File: config.mk
export PLATFORM = asap7
export DESIGN_NAME = pipe_hazard_ctrl_flat
export DESIGN_NICKNAME = d
export VERILOG_FILES = /design/src/rtl/pipe_hazard_ctrl_pkg.sv /design/src/rtl/pipe_hazard_ctrl_if.sv /design/src/rtl/pipe_hazard_ctrl_fwd_select.sv /design/src/rtl/pipe_hazard_ctrl.sv /design/src/flat_wrapper.sv
export SDC_FILE = /design/constraint.sdc
export NUM_CORES = 1
export LEC_CHECK = 0
export BUFFER_PORTS_ARGS = -buffer_cell BUFx4_ASAP7_75t_R
export CAP_MARGIN = 30
export CORE_MARGIN = 0.75
export CORE_UTILIZATION = 50
export CORNER = TC
export DETAILED_ROUTE_END_ITERATION = 10
export PLACE_DENSITY = 0.81
export SLEW_MARGIN = 30
export SYNTH_ARGS = -nofsm -noshare
export SYNTH_HDL_FRONTEND = slang
export SYNTH_HIERARCHICAL = 1
export SYNTH_MINIMUM_KEEP_SIZE = 0
export SYNTH_SLANG_ARGS = --single-unit
File: constraint.sdc
# times in ps, capacitances in fF
create_clock -name clk -period 320 [get_ports clk]
set_input_delay 0 -clock clk [delete_from_list [all_inputs] [get_ports clk]]
set_output_delay 0 -clock clk [all_outputs]
set_load 0.5 [all_outputs]
File: src/rtl/pipe_hazard_ctrl_pkg.sv
// Shared types for the pipeline hazard controller: FSM state encoding and
// EX-stage forwarding select codes.
package pipe_ctrl_pkg;

  // Controller state: normal issue, waiting on data memory, or locked up after a timeout
  typedef enum logic [1:0] {
    RUN      = 2'd0,
    MEM_WAIT = 2'd1,
    HALT     = 2'd2
  } hz_state_t;

  // EX operand source select
  typedef logic [1:0] fwd_sel_t;

  localparam fwd_sel_t FWD_NONE = 2'b00;  // register file value
  localparam fwd_sel_t FWD_WB   = 2'b01;  // result sitting in WB
  localparam fwd_sel_t FWD_MEM  = 2'b10;  // result sitting in MEM

endpackage

File: src/rtl/pipe_hazard_ctrl_if.sv
// Datapath <-> hazard controller bundle. The datapath (master) drives the
// stage register addresses and status bits; the controller (slave) returns
// stall/flush enables, forwarding selects, the error flag and its FSM state.
// Optional PIPE_HAZARD_PERF_EN adds the stall_cycles/flush_count counters.
//
// Handshake: there is no valid/ready pairing on this bundle. dmem_req_m is a
// level that means "MEM issues an access this cycle" and dmem_ready_m is a
// level that means "the access completes this cycle"; a ready seen without a
// request while running carries no meaning and is ignored.
interface pipe_hazard_ctrl_if #(
  parameter int REG_ADDR_W = 5
);
  import pipe_ctrl_pkg::*;

  logic [REG_ADDR_W-1:0] rs_d, rt_d;
  logic [REG_ADDR_W-1:0] rs_e, rt_e;
  logic [REG_ADDR_W-1:0] register_d_e, register_d_m, register_d_w;
  logic                  wb_source_e, branch_taken_e;
  logic                  reg_write_m, reg_write_w;
  logic                  dmem_req_m, dmem_ready_m;

  logic                  stall_f, stall_d, stall_e, stall_m;
  logic                  flush_d, flush_e, flush_w;
  fwd_sel_t              fwd_a_e, fwd_b_e;
  logic                  mem_tmo_err;
  hz_state_t             state_dbg;
`ifdef PIPE_HAZARD_PERF_EN
  logic [31:0]           stall_cycles, flush_count;
`endif

  modport master (
    output rs_d, rt_d, rs_e, rt_e, register_d_e, register_d_m, register_d_w,
    output wb_source_e, branch_taken_e, reg_write_m, reg_write_w,
    output dmem_req_m, dmem_ready_m,
    input  stall_f, stall_d, stall_e, stall_m, flush_d, flush_e, flush_w,
    input  fwd_a_e, fwd_b_e, mem_tmo_err, state_dbg
`ifdef PIPE_HAZARD_PERF_EN
    , input stall_cycles, flush_count
`endif
  );

  modport slave (
    input  rs_d, rt_d, rs_e, rt_e, register_d_e, register_d_m, register_d_w,
    input  wb_source_e, branch_taken_e, reg_write_m, reg_write_w,
    input  dmem_req_m, dmem_ready_m,
    output stall_f, stall_d, stall_e, stall_m, flush_d, flush_e, flush_w,
    output fwd_a_e, fwd_b_e, mem_tmo_err, state_dbg
`ifdef PIPE_HAZARD_PERF_EN
    , output stall_cycles, flush_count
`endif
  );

endinterface

File: src/rtl/pipe_hazard_ctrl_fwd_select.sv
// Forwarding select for one EX source operand. A producer only counts when
// it writes a register other than $zero; MEM is younger than WB so it wins.
module fwd_select
  import pipe_ctrl_pkg::*;
#(
  parameter int REG_ADDR_W = 5
) (
  input  logic [REG_ADDR_W-1:0] src_e,
  input  logic [REG_ADDR_W-1:0] register_d_m,
  input  logic                  reg_write_m,
  input  logic [REG_ADDR_W-1:0] register_d_w,
  input  logic                  reg_write_w,
  output fwd_sel_t              sel
);

  logic mem_hit, wb_hit;

  assign mem_hit = reg_write_m && (register_d_m != '0) && (register_d_m == src_e);
  assign wb_hit  = reg_write_w && (register_d_w != '0) && (register_d_w == src_e);

  // Pick the youngest in-flight producer of this operand
  always_comb begin
    sel = FWD_NONE;
    if (mem_hit)     sel = FWD_MEM;
    else if (wb_hit) sel = FWD_WB;
  end

endmodule

File: src/rtl/pipe_hazard_ctrl.sv
// Central hazard controller for the 5-stage pipeline. Stall/flush enables
// are decoded combinationally from the FSM state and the stage inputs; only
// the FSM state, the memory-wait counter and the sticky timeout error are
// registered. Optional macro: PIPE_HAZARD_PERF_EN (stall/flush counters).
module pipe_hazard_ctrl
  import pipe_ctrl_pkg::*;
#(
  parameter int          REG_ADDR_W  = 5,
  parameter int          TMO_W       = 8,
  parameter int unsigned MEM_TIMEOUT = 255
) (
  input logic              clk,
  input logic              reset,
  pipe_hazard_ctrl_if.slave hz
);

  localparam logic [TMO_W-1:0] TMO_LIM = TMO_W'(MEM_TIMEOUT);
  localparam logic [TMO_W-1:0] CNT_MAX = '1;

  hz_state_t        state;
  logic [TMO_W-1:0] cnt;
  logic             tmo_err;

  logic mem_miss, load_use;
  logic stall_f, stall_d, stall_e, stall_m;
  logic flush_d, flush_e, flush_w;

  // An access started this cycle that memory cannot finish yet
  assign mem_miss = hz.dmem_req_m && !hz.dmem_ready_m;

  // Load in EX feeding the instruction in ID
  assign load_use = hz.wb_source_e && (hz.register_d_e != '0) &&
                    ((hz.register_d_e == hz.rs_d) || (hz.register_d_e == hz.rt_d));

  // Stall/flush decode: memory wait masks everything, then branch, then load-use
  always_comb begin
    stall_f = 1'b0;
    stall_d = 1'b0;
    stall_e = 1'b0;
    stall_m = 1'b0;
    flush_d = 1'b0;
    flush_e = 1'b0;
    flush_w = 1'b0;
    unique case (state)
      RUN: begin
        if (mem_miss) begin
          {stall_f, stall_d, stall_e, stall_m} = 4'b1111;
          flush_w = 1'b1;
        end else if (hz.branch_taken_e) begin
          flush_d = 1'b1;
          flush_e = 1'b1;
        end else if (load_use) begin
          stall_f = 1'b1;
          stall_d = 1'b1;
          flush_e = 1'b1;
        end
      end
      MEM_WAIT: begin
        // EX is frozen here, so branch/load-use wait until RUN re-evaluates them
        if (!hz.dmem_ready_m) begin
          {stall_f, stall_d, stall_e, stall_m} = 4'b1111;
          flush_w = 1'b1;
        end
      end
      default: begin
        {stall_f, stall_d, stall_e, stall_m} = 4'b1111;
        flush_w = 1'b1;
      end
    endcase
  end

  // FSM: track outstanding memory access, time it out into HALT
  always_ff @(posedge clk or posedge reset) begin
    if (reset) begin
      state   <= RUN;
      cnt     <= '0;
      tmo_err <= 1'b0;
    end else begin
      unique case (state)
        RUN: begin
          if (mem_miss) begin
            state <= MEM_WAIT;
            cnt   <= TMO_W'(1);
          end
        end
        MEM_WAIT: begin
          if (hz.dmem_ready_m) begin
            state <= RUN;
            cnt   <= '0;
          end else if (cnt == TMO_LIM) begin
            state   <= HALT;
            tmo_err <= 1'b1;
          end else if (cnt != CNT_MAX) begin
            cnt <= cnt + TMO_W'(1);
          end
        end
        HALT: begin
          state <= HALT;
        end
        default: begin
          state <= RUN;
          cnt   <= '0;
        end
      endcase
    end
  end

  fwd_select #(.REG_ADDR_W(REG_ADDR_W)) u_fwd_a (
    .src_e        (hz.rs_e),
    .register_d_m (hz.register_d_m),
    .reg_write_m  (hz.reg_write_m),
    .register_d_w (hz.register_d_w),
    .reg_write_w  (hz.reg_write_w),
    .sel          (hz.fwd_a_e)
  );

  fwd_select #(.REG_ADDR_W(REG_ADDR_W)) u_fwd_b (
    .src_e        (hz.rt_e),
    .register_d_m (hz.register_d_m),
    .reg_write_m  (hz.reg_write_m),
    .register_d_w (hz.register_d_w),
    .reg_write_w  (hz.reg_write_w),
    .sel          (hz.fwd_b_e)
  );

  assign hz.stall_f     = stall_f;
  assign hz.stall_d     = stall_d;
  assign hz.stall_e     = stall_e;
  assign hz.stall_m     = stall_m;
  assign hz.flush_d     = flush_d;
  assign hz.flush_e     = flush_e;
  assign hz.flush_w     = flush_w;
  assign hz.mem_tmo_err = tmo_err;
  assign hz.state_dbg   = state;

`ifdef PIPE_HAZARD_PERF_EN
  logic [31:0] stall_cycles_q, flush_count_q;

  // Saturating counts of front-end stall cycles and EX bubble cycles
  always_ff @(posedge clk or posedge reset) begin
    if (reset) begin
      stall_cycles_q <= '0;
      flush_count_q  <= '0;
    end else begin
      if (stall_f && (stall_cycles_q != 32'hFFFF_FFFF))
        stall_cycles_q <= stall_cycles_q + 32'd1;
      if (flush_e && (flush_count_q != 32'hFFFF_FFFF))
        flush_count_q <= flush_count_q + 32'd1;
    end
  end

  assign hz.stall_cycles = stall_cycles_q;
  assign hz.flush_count  = flush_count_q;
`endif

endmodule

File: src/flat_wrapper.sv
// flat-port wrapper written by rule: the top's interface ports become plain ports
module pipe_hazard_ctrl_flat import pipe_ctrl_pkg::*;
#(
  parameter int          REG_ADDR_W  = 5,
  parameter int          TMO_W       = 8,
  parameter int unsigned MEM_TIMEOUT = 255
)
  (clk, reset, hz_rs_d, hz_rt_d, hz_rs_e, hz_rt_e, hz_register_d_e, hz_register_d_m, hz_register_d_w, hz_wb_source_e, hz_branch_taken_e, hz_reg_write_m, hz_reg_write_w, hz_dmem_req_m, hz_dmem_ready_m, hz_stall_f, hz_stall_d, hz_stall_e, hz_stall_m, hz_flush_d, hz_flush_e, hz_flush_w, hz_fwd_a_e, hz_fwd_b_e, hz_mem_tmo_err, hz_state_dbg);
  pipe_hazard_ctrl_if #(.REG_ADDR_W(REG_ADDR_W)) hz_i ();
  input logic clk;
  input logic reset;
  input wire logic [$bits(hz_i.rs_d)-1:0] hz_rs_d;
  input wire logic [$bits(hz_i.rt_d)-1:0] hz_rt_d;
  input wire logic [$bits(hz_i.rs_e)-1:0] hz_rs_e;
  input wire logic [$bits(hz_i.rt_e)-1:0] hz_rt_e;
  input wire logic [$bits(hz_i.register_d_e)-1:0] hz_register_d_e;
  input wire logic [$bits(hz_i.register_d_m)-1:0] hz_register_d_m;
  input wire logic [$bits(hz_i.register_d_w)-1:0] hz_register_d_w;
  input wire logic [$bits(hz_i.wb_source_e)-1:0] hz_wb_source_e;
  input wire logic [$bits(hz_i.branch_taken_e)-1:0] hz_branch_taken_e;
  input wire logic [$bits(hz_i.reg_write_m)-1:0] hz_reg_write_m;
  input wire logic [$bits(hz_i.reg_write_w)-1:0] hz_reg_write_w;
  input wire logic [$bits(hz_i.dmem_req_m)-1:0] hz_dmem_req_m;
  input wire logic [$bits(hz_i.dmem_ready_m)-1:0] hz_dmem_ready_m;
  output wire logic [$bits(hz_i.stall_f)-1:0] hz_stall_f;
  output wire logic [$bits(hz_i.stall_d)-1:0] hz_stall_d;
  output wire logic [$bits(hz_i.stall_e)-1:0] hz_stall_e;
  output wire logic [$bits(hz_i.stall_m)-1:0] hz_stall_m;
  output wire logic [$bits(hz_i.flush_d)-1:0] hz_flush_d;
  output wire logic [$bits(hz_i.flush_e)-1:0] hz_flush_e;
  output wire logic [$bits(hz_i.flush_w)-1:0] hz_flush_w;
  output wire logic [$bits(hz_i.fwd_a_e)-1:0] hz_fwd_a_e;
  output wire logic [$bits(hz_i.fwd_b_e)-1:0] hz_fwd_b_e;
  output wire logic [$bits(hz_i.mem_tmo_err)-1:0] hz_mem_tmo_err;
  output wire logic [$bits(hz_i.state_dbg)-1:0] hz_state_dbg;
  assign hz_i.rs_d = hz_rs_d;
  assign hz_i.rt_d = hz_rt_d;
  assign hz_i.rs_e = hz_rs_e;
  assign hz_i.rt_e = hz_rt_e;
  assign hz_i.register_d_e = hz_register_d_e;
  assign hz_i.register_d_m = hz_register_d_m;
  assign hz_i.register_d_w = hz_register_d_w;
  assign hz_i.wb_source_e = hz_wb_source_e;
  assign hz_i.branch_taken_e = hz_branch_taken_e;
  assign hz_i.reg_write_m = hz_reg_write_m;
  assign hz_i.reg_write_w = hz_reg_write_w;
  assign hz_i.dmem_req_m = hz_dmem_req_m;
  assign hz_i.dmem_ready_m = hz_dmem_ready_m;
  assign hz_stall_f = hz_i.stall_f;
  assign hz_stall_d = hz_i.stall_d;
  assign hz_stall_e = hz_i.stall_e;
  assign hz_stall_m = hz_i.stall_m;
  assign hz_flush_d = hz_i.flush_d;
  assign hz_flush_e = hz_i.flush_e;
  assign hz_flush_w = hz_i.flush_w;
  assign hz_fwd_a_e = hz_i.fwd_a_e;
  assign hz_fwd_b_e = hz_i.fwd_b_e;
  assign hz_mem_tmo_err = hz_i.mem_tmo_err;
  assign hz_state_dbg = hz_i.state_dbg;
  pipe_hazard_ctrl #(.REG_ADDR_W(REG_ADDR_W), .TMO_W(TMO_W), .MEM_TIMEOUT(MEM_TIMEOUT)) u_core (.clk(clk), .reset(reset), .hz(hz_i));
endmodule
==> results.sh, run 1 <==
export IMPL_p_per_area_nw_per_um2=4193
export IMPL_track_usage=0.08913
export IMPL_post_cts_resized=0
export IMPL_drt_m2_wl_um=119
export IMPL_critical_path_cell_chain="OR5x1 -> OR4x1 -> OAI21x1 -> AO21x1 -> AO32x2"
export IMPL_p_clk_frac=0.342
export IMPL_cts_tree="done"
export IMPL_violations="hold timing"
export IMPL_max_freq_mhz=3458
export IMPL_postCtsSetupBuffers=0
export IMPL_hpwl_um=351.9
export IMPL_synth_top_cell_by_area="DFFASRHQNx1"
export IMPL_wl_per_cell_um=1.557
export IMPL_place_gp_congestion=0.5174
export IMPL_final_nets=253
export IMPL_cts_clk_slew_worst_paths_ps=23
export IMPL_drtAntennaViolNets=0
export IMPL_final_common_cell="BUFx4"
export IMPL_synthTopCellsByArea="DFFASRHQNx1 (23%), XNOR2x2 (8.7%), XOR2x2 (8.7%)"
export IMPL_maxSlewViolCount=0
export IMPL_ios=57
export IMPL_m2_usage=0.1575
export IMPL_crit_path_end_kind="register"
export IMPL_fin_setup_tns_ps=0
export IMPL_cpPeakStageDelay_ps=72
export IMPL_pwr_share_comb=0.383
export IMPL_num_vias=1562
export IMPL_swShare=0.2673
export IMPL_max_slew_margin=0.7162
export IMPL_p_seq_frac=0.275
export IMPL_dr_first_iter_drc_count=23
export IMPL_gr_total_overflow=0
export IMPL_use_m4=0.01593
export IMPL_ctsHtreeMaxLevel=1
export IMPL_cp_slowest_cell="DFFASRHQNx1"
export IMPL_drv_cap=0
export IMPL_layout_common_cells="BUFx4 (56), AO21x1 (14), DFFASRHQNx1 (11), TIEHIx1 (11)"
export IMPL_synth_top_area_share=0.2250
export IMPL_ys_types=31
export IMPL_syn_area_sq_um=18.53
export IMPL_grt_pass1_vias=1671
export IMPL_m3_usage=0.2182
export IMPL_clk_latency_ps=41
export IMPL_min_period_over_period=0.9038
export IMPL_utilization=0.7204
export IMPL_setup_ws_ps=30.80
export IMPL_drc=0
export IMPL_drt_pre_antenna_iters=2
export IMPL_start_util=0.5158
export IMPL_grt_start_max_net_pins=12
export IMPL_rsz0062_at_grt="no"
export IMPL_skew_ps=3.347
export IMPL_final_hold_viol_count=7
export IMPL_hp_class="input port to async pin"
export IMPL_io_buffers=56
export IMPL_tightestPinTransition_ps=90.81
export IMPL_clock_sinks=11
export IMPL_diodes=0
export IMPL_async_reset_ff_frac=1.000
export IMPL_reg2reg_slack_ps=31
export IMPL_postCtsHoldBufs=1
export IMPL_dr_wl_m4_um=30
export IMPL_outcome="complete, but fails checks"
export IMPL_p_sw_mw=0.02900
export IMPL_syn_inst=142
export IMPL_crit_fanout=6
export IMPL_row_count=22
export IMPL_start_kind="register"
export IMPL_seq_area_frac_synth=0.2250
export IMPL_top_usage_layer="M3"
export IMPL_die_w_um=7.587
export IMPL_yosys_most_used_dff="DFFASRHQNx1"
export IMPL_p_leak_nw=24.44
export IMPL_dr_wl_m3_um=220
export IMPL_r2r_worst_path_cells=5
export IMPL_syn2layout_area_growth_pct=39.66
export IMPL_irDropWorstVdd_mv=1.760
export IMPL_cp_data_arrival_time_ps=316
export IMPL_drive_gt1_frac=0.5167
export IMPL_dieArea_sq_um=57.56
export IMPL_whs_ps=-0.6327
export IMPL_grt_pass1_wl_um=674
export IMPL_timing_worst_setup_path_type="register to register"
export IMPL_syn_avg_cell_area_sq_um=0.1305
export IMPL_cts_buffers=3
export IMPL_ys_ff_latch=11
export IMPL_die_h_um=7.587
export IMPL_layout_min_cycle_time_ps=289.2
export IMPL_cp_required_ps=347
export IMPL_routed_wl_um=394
export IMPL_preCtsSetupSlack_ps=30.43
export IMPL_coreArea_sq_um=35.93
export IMPL_cts_root_buffer="BUFx2"
export IMPL_vias_per_cell=6.174
export IMPL_internal_power_mw=0.07948
export IMPL_synth_warnings=35
export IMPL_report_final_setup_viol=0
export IMPL_cts_max_path_buffers=2
metrics by stage:
stage | instance area (sq um) | instances | total power, mW
2_1_floorplan | 18.97 | 152 | 0.05139
3_3_place_gp | 25.31 | 247 | 0.07147
3_5_place_dp | 25.31 | 247 | 0.07202
4_1_cts | 25.81 | 252 | 0.1082
5_1_grt | 25.88 | 253 | 0.1114
6_report | 25.88 | 253 | 0.1085
final timing paths:
path | start | endpoint
worst max-delay path | u_core/cnt[4]$_DFFE_PP0P_ | u_core/cnt[4]$_DFFE_PP0P_
worst min-delay path | reset | u_core/cnt[7]$_DFFE_PP0P_
worst max register to register | u_core/cnt[4]$_DFFE_PP0P_ | u_core/cnt[4]$_DFFE_PP0P_
worst min register to register | u_core/hz.mem_tmo_err$_DFFE_PP0P_ | u_core/hz.mem_tmo_err$_DFFE_PP0P_
max in group asynchronous | reset | u_core/cnt[2]$_DFFE_PP0P_
min in group clk | hz_dmem_ready_m | u_core/cnt[7]$_DFFE_PP0P_
sequential cells by signal (all words and copies together) (netlist names):
register and count:
u_core/cnt 8, u_core/hz.state_dbg 2, u_core/hz.mem_tmo_err 1
worst max-delay path: cells and delay by family, from the launching register on:
family / cells / cell delay [ps]
and+or+nand+nor: 2 / 120
AOI/OAI and AO/OA: 3 / 82
DFF: 1 / 72
Yosys cell counts, types with 6 or more instances:
| library cell | instances |
|---|---|
| OR4x1 | 8 |
| AO21x1 | 14 |
| NOR2x1 | 8 |
| AND2x2 | 7 |
| AND3x1 | 7 |
| AOI21x1 | 7 |
| XNOR2x2 | 10 |
| DFFASRHQNx1 | 11 |
| XNOR2x1 | 6 |
| INVx1 | 10 |
| XOR2x2 | 10 |
routing by layer:
layer	vias up	share of wire
M7	-	0
M6	0	0
M5	0	0.061
M4	39	0.076
M3	110	0.56
M2	803	0.30
M1	610	-
layout make-up:
class,instances,area [sq um]
Fill cell,198,10.05
Multi-Input combinational cell,109,12.71
Tap cell,44,1.283
Clock buffer,4,0.4228
Sequential cell,11,4.170
Inverter,11,0.5103
Timing Repair Buffer,63,6.299
Tie cell,11,0.4811
logic make-up after synthesis:
logic type / share of synthesized area
compound gates: 0.1802
simple gates: 0.2762
buf+inv: 0.08655
xor+xnor: 0.2297
flops: 0.2250
other cells: 0.002360
power by group through the flow:
stage          Combinational, mW  Clock [mW]  Sequential (mW)
2_1_floorplan             0.0206           0           0.0308
3_3_place_gp              0.0406           0           0.0308
3_5_place_dp              0.0412           0           0.0308
4_1_cts                   0.0415      0.0368           0.0299
5_1_grt                   0.0435      0.0380           0.0299
6_report                  0.0416      0.0371           0.0299
(Power assumes the default switching activity.)
==> run 2, diff against run 1 <==
- CORE_UTILIZATION: 50 -> 45
- PLACE_DENSITY: 0.81 -> 0.78
- clock period: 320 -> 233 ps (I/O delays scaled with it)
==> results.sh, run 2 (synthesis gave the netlist of run 1 again) <==
export IMPL_final_cell_count_no_fill=269
export IMPL_cts_tree="done"
export IMPL_hpwl_um=375
export IMPL_die_w_um=7.917
export IMPL_ctsHtreeMaxLevel=1
export IMPL_p_leak_nw=27.87
export IMPL_drive_gt1_frac=0.5471
export IMPL_hp_class="input port to async pin"
export IMPL_num_vias=1610
export IMPL_drtAntennaViolNets=0
export IMPL_placed_cells=258
export IMPL_drc=0
export IMPL_final_common_cell="BUFx4"
export IMPL_clock_sinks=11
export IMPL_diodes=0
export IMPL_maxSlewViolCount=0
export IMPL_clk_latency_ps=40
export IMPL_wl_per_cell_um=1.606
export IMPL_cts_root_buffer="BUFx2"
export IMPL_io_buffers=56
export IMPL_fillers=222
export IMPL_cts_buffers=3
export IMPL_layout_common_cells="BUFx4 (53), BUFx3 (18), AO21x1 (14), DFFASRHQNx1 (11), TIEHIx1 (11)"
export IMPL_row_count=23
export IMPL_largest_reg_flops=8
export IMPL_vias_per_cell=5.985
export IMPL_outcome="complete, but fails checks"
export IMPL_cp_data_arrival_time_ps=280
export IMPL_ios=57
export IMPL_max_freq_mhz=3946
export IMPL_tightestPinTransition_ps=93.13
export IMPL_track_usage=0.09123
export IMPL_grt_pass1_wl_um=702
export IMPL_final_hold_viol_count=0
export IMPL_drv_cap=0
export IMPL_drt_pre_antenna_iters=3
export IMPL_grt_start_max_net_pins=12
export IMPL_place_gp_congestion=0.5789
export IMPL_finalPower_mw=0.1356
export IMPL_timing_worst_setup_path_type="register to register"
export IMPL_final_nets=267
export IMPL_start_kind="register"
export IMPL_cts_max_path_buffers=2
export IMPL_cp_required_ps=260
export IMPL_report_final_setup_viol=10
export IMPL_routed_wl_um=432
export IMPL_utilization=0.6890
export IMPL_dieArea_sq_um=62.68
export IMPL_min_period_over_period=1.088
export IMPL_max_slew_margin=0.7090
export IMPL_rsz0062_at_grt="yes"
export IMPL_cts_clk_slew_worst_paths_ps=22
export IMPL_crit_fanout=5
export IMPL_violations="setup timing"
export IMPL_skew_ps=2.236
export IMPL_dr_first_iter_drc_count=36
export IMPL_syn2layout_area_growth_pct=47.13
export IMPL_grt_pass1_vias=1700
export IMPL_crit_path_end_kind="register"
export IMPL_multiInputGateArea_sq_um=12.77
export IMPL_layout_min_cycle_time_ps=253.4
export IMPL_reg2reg_slack_ps=-20
export IMPL_p_per_area_nw_per_um2=4974
export IMPL_ff_latch_area_sq_um=4.170
export IMPL_die_h_um=7.917
export IMPL_largest_register="u_core/cnt"
export IMPL_irDropWorstVdd_mv=1.814
export IMPL_setup_ws_ps=-20.43
export IMPL_gr_total_overflow=0
export IMPL_start_util=0.4683
export IMPL_coreArea_sq_um=39.57
[run 2: changes by cell type in the layout (fill, tap and decap cells not counted)]
cell	previous run	this run
BUFx3	5	18
BUFx10	1	0
BUFx6f	0	2
BUFx4	56	53
AND2x2	7	6
BUFx4f	0	3
AND2x4	0	1
[run 2: per-layer routing]
metal / part of all wire / wire length, um / up-vias / track usage
M1: - / - / 638 / -
M3: 0.55 / 236 / 102 / 0.2099
M4: 0.069 / 30 / 44 / 0.02710
M6: 0 / 0 / 0 / 0
M5: 0.069 / 30 / 0 / 0.03660
M7: 0 / 0 / - / 0
M2: 0.31 / 134 / 826 / 0.1671
[run 2: worst max-delay path: stages, from the launching register on]
cell	delay, ps
DFFASRHQNx1	63
OR5x1	54
OR4x1	41
BUFx3	25
AO21x1	23
AOI21x1	12
OR2x2	20
[run 2: path summary, 6_finish.rpt]
kind / from / endpoint / cells after the start
setup / recovery: u_core/cnt[2]$_DFFE_PP0P_ / u_core/cnt[1]$_DFFE_PP0P_ / 6
hold / removal: reset / u_core/cnt[1]$_DFFE_PP0P_ / 3
setup reg to reg: u_core/cnt[2]$_DFFE_PP0P_ / u_core/cnt[1]$_DFFE_PP0P_ / 6
hold reg to reg: u_core/hz.mem_tmo_err$_DFFE_PP0P_ / u_core/hz.mem_tmo_err$_DFFE_PP0P_ / 1
max in group asynchronous: reset / u_core/cnt[4]$_DFFE_PP0P_ / 3
min in group clk: hz_dmem_req_m / u_core/hz.state_dbg[0]$_DFFE_PP0P_ / 3
[run 2: cell type report]
class / instances / share of cell area
sequential: 11 / 0.1529
tie: 11 / 0.01765
tap: 46 / 0.04920
inverter: 11 / 0.01872
clock buffer: 4 / 0.01070
multi-input combinational: 109 / 0.4684
timing repair buffer: 77 / 0.2824
[run 2: through the flow]
step                      TNS (ps)  hold WS, ps  cell area, sq um  setup WS (ps)
after global routing        -206.9        1.859             27.26         -28.62
final                       -126.4        1.315             27.26         -20.43
after CTS                   -118.3        1.124             26.84         -20.68
after detailed placement    -113.1        31.69             26.21         -20.52
after global placement      -91.38        31.33             26.21         -16.92
after floorplan             -268.8        1.597             18.97         -51.86
[run 2: power breakdown]
group	switching (mW)	internal (mW)
clock network	0.0197	0.0174
registers	0	0.0411
logic	0.0206	0.0369
[run 2: timing repair]
| action | CTS | global route |
|---|---|---|
| setup buffers | 3 | 3 |
| pin swaps | 3 | 6 |
| endpoints found under the setup margin | 11 | 11 |
| gates resized for setup | 0 | 4 |
| hold endpoints to repair | 11 | 0 |
| hold buffers | 1 | 0 |
| gates cloned | 0 | 0 |
==> run 3, diff against run 2 <==
- CORE_MARGIN: 0.75 -> not set
==> results.sh, run 3 (synthesis gave the netlist of run 1 again) <==
export IMPL_outcome="complete, but fails checks"
export IMPL_violations="setup timing"
export IMPL_maxSlewViolCount=0
export IMPL_final_cell_count_no_fill=273
export IMPL_tightestPinTransition_ps=99.96
export IMPL_place_gp_congestion=0.5132
export IMPL_irDropWorstVdd_mv=1.829
export IMPL_drtAntennaViolNets=0
export IMPL_row_count=23
export IMPL_fin_area_sq_um=27.53
export IMPL_diodes=0
export IMPL_cts_tree="done"
export IMPL_drive_gt1_frac=0.5551
export IMPL_die_w_um=8.417
export IMPL_rr_startpoint="u_core/cnt[2]$_DFFE_PP0P_"
export IMPL_die_h_um=8.417
export IMPL_grt_start_max_net_pins=12
export IMPL_drv_cap=0
export IMPL_max_slew_margin=0.6876
export IMPL_start_util=0.4683
export IMPL_skew_ps=2.566
export IMPL_cts_max_path_buffers=2
export IMPL_vias_per_cell=6.040
export IMPL_wl_per_cell_um=1.667
export IMPL_clk_latency_ps=41
export IMPL_layout_common_cells="BUFx4 (55), BUFx3 (23), AO21x1 (14), DFFASRHQNx1 (11), TIEHIx1 (11)"
export IMPL_rsz0062_at_grt="yes"
export IMPL_largest_reg_flops=8
export IMPL_p_leak_nw=28.42
export IMPL_cts_buffers=3
export IMPL_cp_data_arrival_time_ps=283
export IMPL_cp_required_ps=258
export IMPL_crit_fanout=6
export IMPL_cts_clk_slew_worst_paths_ps=22
export IMPL_clock_sinks=11
export IMPL_timing_rr_end="u_core/cnt[5]$_DFFE_PP0P_"
export IMPL_swShare=0.2964
export IMPL_p_per_area_nw_per_um2=4922
export IMPL_dieArea_sq_um=70.85
export IMPL_ctsHtreeMaxLevel=1
export IMPL_setup_ws_ps=-24.87
export IMPL_final_nets=271
export IMPL_crit_path_end_kind="register"
export IMPL_io_buffers=56
export IMPL_min_period_over_period=1.107
export IMPL_grt_pass1_wl_um=746
export IMPL_hpwl_um=399.9
export IMPL_timing_worst_setup_path_type="register to register"
export IMPL_ios=57
export IMPL_num_vias=1649
export IMPL_fin_setup_tns_ps=-143.4
export IMPL_cts_root_buffer="BUFx2"
export IMPL_internal_power_mw=0.09531
export IMPL_start_kind="register"
export IMPL_dr_first_iter_drc_count=29
export IMPL_pwr_share_comb=0.425
export IMPL_hp_class="input port to async pin"
export IMPL_p_seq_frac=0.303
export IMPL_r2r_worst_path_cells=6
export IMPL_gr_total_overflow=0
export IMPL_grt_pass1_vias=1713
export IMPL_layout_min_cycle_time_ps=257.9
export IMPL_p_clk_frac=0.272
export IMPL_final_hold_viol_count=0
export IMPL_reg2reg_slack_ps=-25
export IMPL_max_freq_mhz=3878
export IMPL_drt_pre_antenna_iters=2
export IMPL_placed_cell_area_sq_um=26.65
export IMPL_p_sw_mw=0.04016
export IMPL_largest_register="u_core/cnt"
export IMPL_report_final_setup_viol=10
export IMPL_placed_cells=263
export IMPL_syn2layout_area_growth_pct=48.55
export IMPL_drc=0
export IMPL_track_usage=0.08366
export IMPL_final_common_cell="BUFx4"
export IMPL_routed_wl_um=455
export IMPL_coreArea_sq_um=39.57
-- run 3: changes by cell type in the layout (fill, tap and decap cells not counted) --
| cell | delta |
|---|---|
| BUFx4 | +2 |
| BUFx3 | +5 |
| BUFx6f | -1 |
| BUFx4f | -2 |
-- run 3: final cells by class --
class | count | area (sq um)
Fill cell | 209 | 12.04
Inverter | 11 | 0.5103
Tap cell | 46 | 1.341
Tie cell | 11 | 0.4811
Clock buffer | 4 | 0.2916
Sequential cell | 11 | 4.170
Multi-Input combinational cell | 109 | 12.77
Timing Repair Buffer | 81 | 7.961
-- run 3: what timing repair did --
item                                   in CTS  in global routing
setup buffers                               4                  1
resized for setup                           2                  0
pin swaps                                   8                  6
hold buffers                                1                  0
endpoints found under the hold margin      11                  0
setup endpoints to repair                  12                 10
cloned                                      0                  0
-- run 3: metrics by stage --
| step | setup slack [ps] | hold WS (ps) | utilization | power, mW |
|---|---|---|---|---|
| final | -24.87 | 1.819 | 0.6957 | 0.1355 |
| after floorplan | -51.86 | 1.597 | - | 0.07057 |
| after detailed placement | -24.15 | 32.46 | 0.6735 | 0.09929 |
| after global routing | -30.19 | 0.8315 | 0.6957 | 0.1398 |
| after global placement | -18.61 | 31.44 | 0.6735 | 0.09802 |
| after CTS | -25.26 | 1.721 | 0.6934 | 0.1355 |
-- run 3: how the worst max path moves through the flow --
stage,from,to,depth (start not counted),slack (ps)
2_1_floorplan,u_core/cnt[0]$_DFFE_PP0P_,u_core/cnt[4]$_DFFE_PP0P_,7,-52
3_3_place_gp,u_core/cnt[2]$_DFFE_PP0P_,u_core/cnt[5]$_DFFE_PP0P_,6,-19
3_5_place_dp,u_core/cnt[2]$_DFFE_PP0P_,u_core/cnt[5]$_DFFE_PP0P_,6,-24
4_1_cts,u_core/cnt[4]$_DFFE_PP0P_,u_core/cnt[5]$_DFFE_PP0P_,6,-25
5_1_grt,u_core/cnt[2]$_DFFE_PP0P_,u_core/cnt[5]$_DFFE_PP0P_,6,-30
6_report,u_core/cnt[2]$_DFFE_PP0P_,u_core/cnt[5]$_DFFE_PP0P_,6,-25
-- run 3: power groups by stage --
| stage | combinational (mW) | sequential, mW | clock [mW] |
|---|---|---|---|
| floorplan | 0.0282 | 0.0424 | 0 |
| global placement | 0.0557 | 0.0424 | 0 |
| detailed placement | 0.0569 | 0.0424 | 0 |
| CTS | 0.0574 | 0.0411 | 0.0371 |
| global route | 0.0594 | 0.0410 | 0.0393 |
| finish | 0.0575 | 0.0411 | 0.0369 |
-- run 3: per-layer routing --
layer / global-route usage / up-vias / part of all wire / routed length [um]
M1: - / 646 / - / -
M2: 0.1532 / 848 / 0.31 / 140
M3: 0.1894 / 112 / 0.53 / 242
M4: 0.02821 / 43 / 0.084 / 38
M5: 0.03529 / 0 / 0.073 / 33
M6: 0 / 0 / 0 / 0
M7: 0 / - / 0 / 0
-- run 3: worst max-delay path, stage by stage (launching register included) --
cell	delay [ps]
DFFASRHQNx1	64
OR5x1	54
OR4x1	41
BUFx3	27
AO21x1	24
AOI21x1	12
OR2x2	19
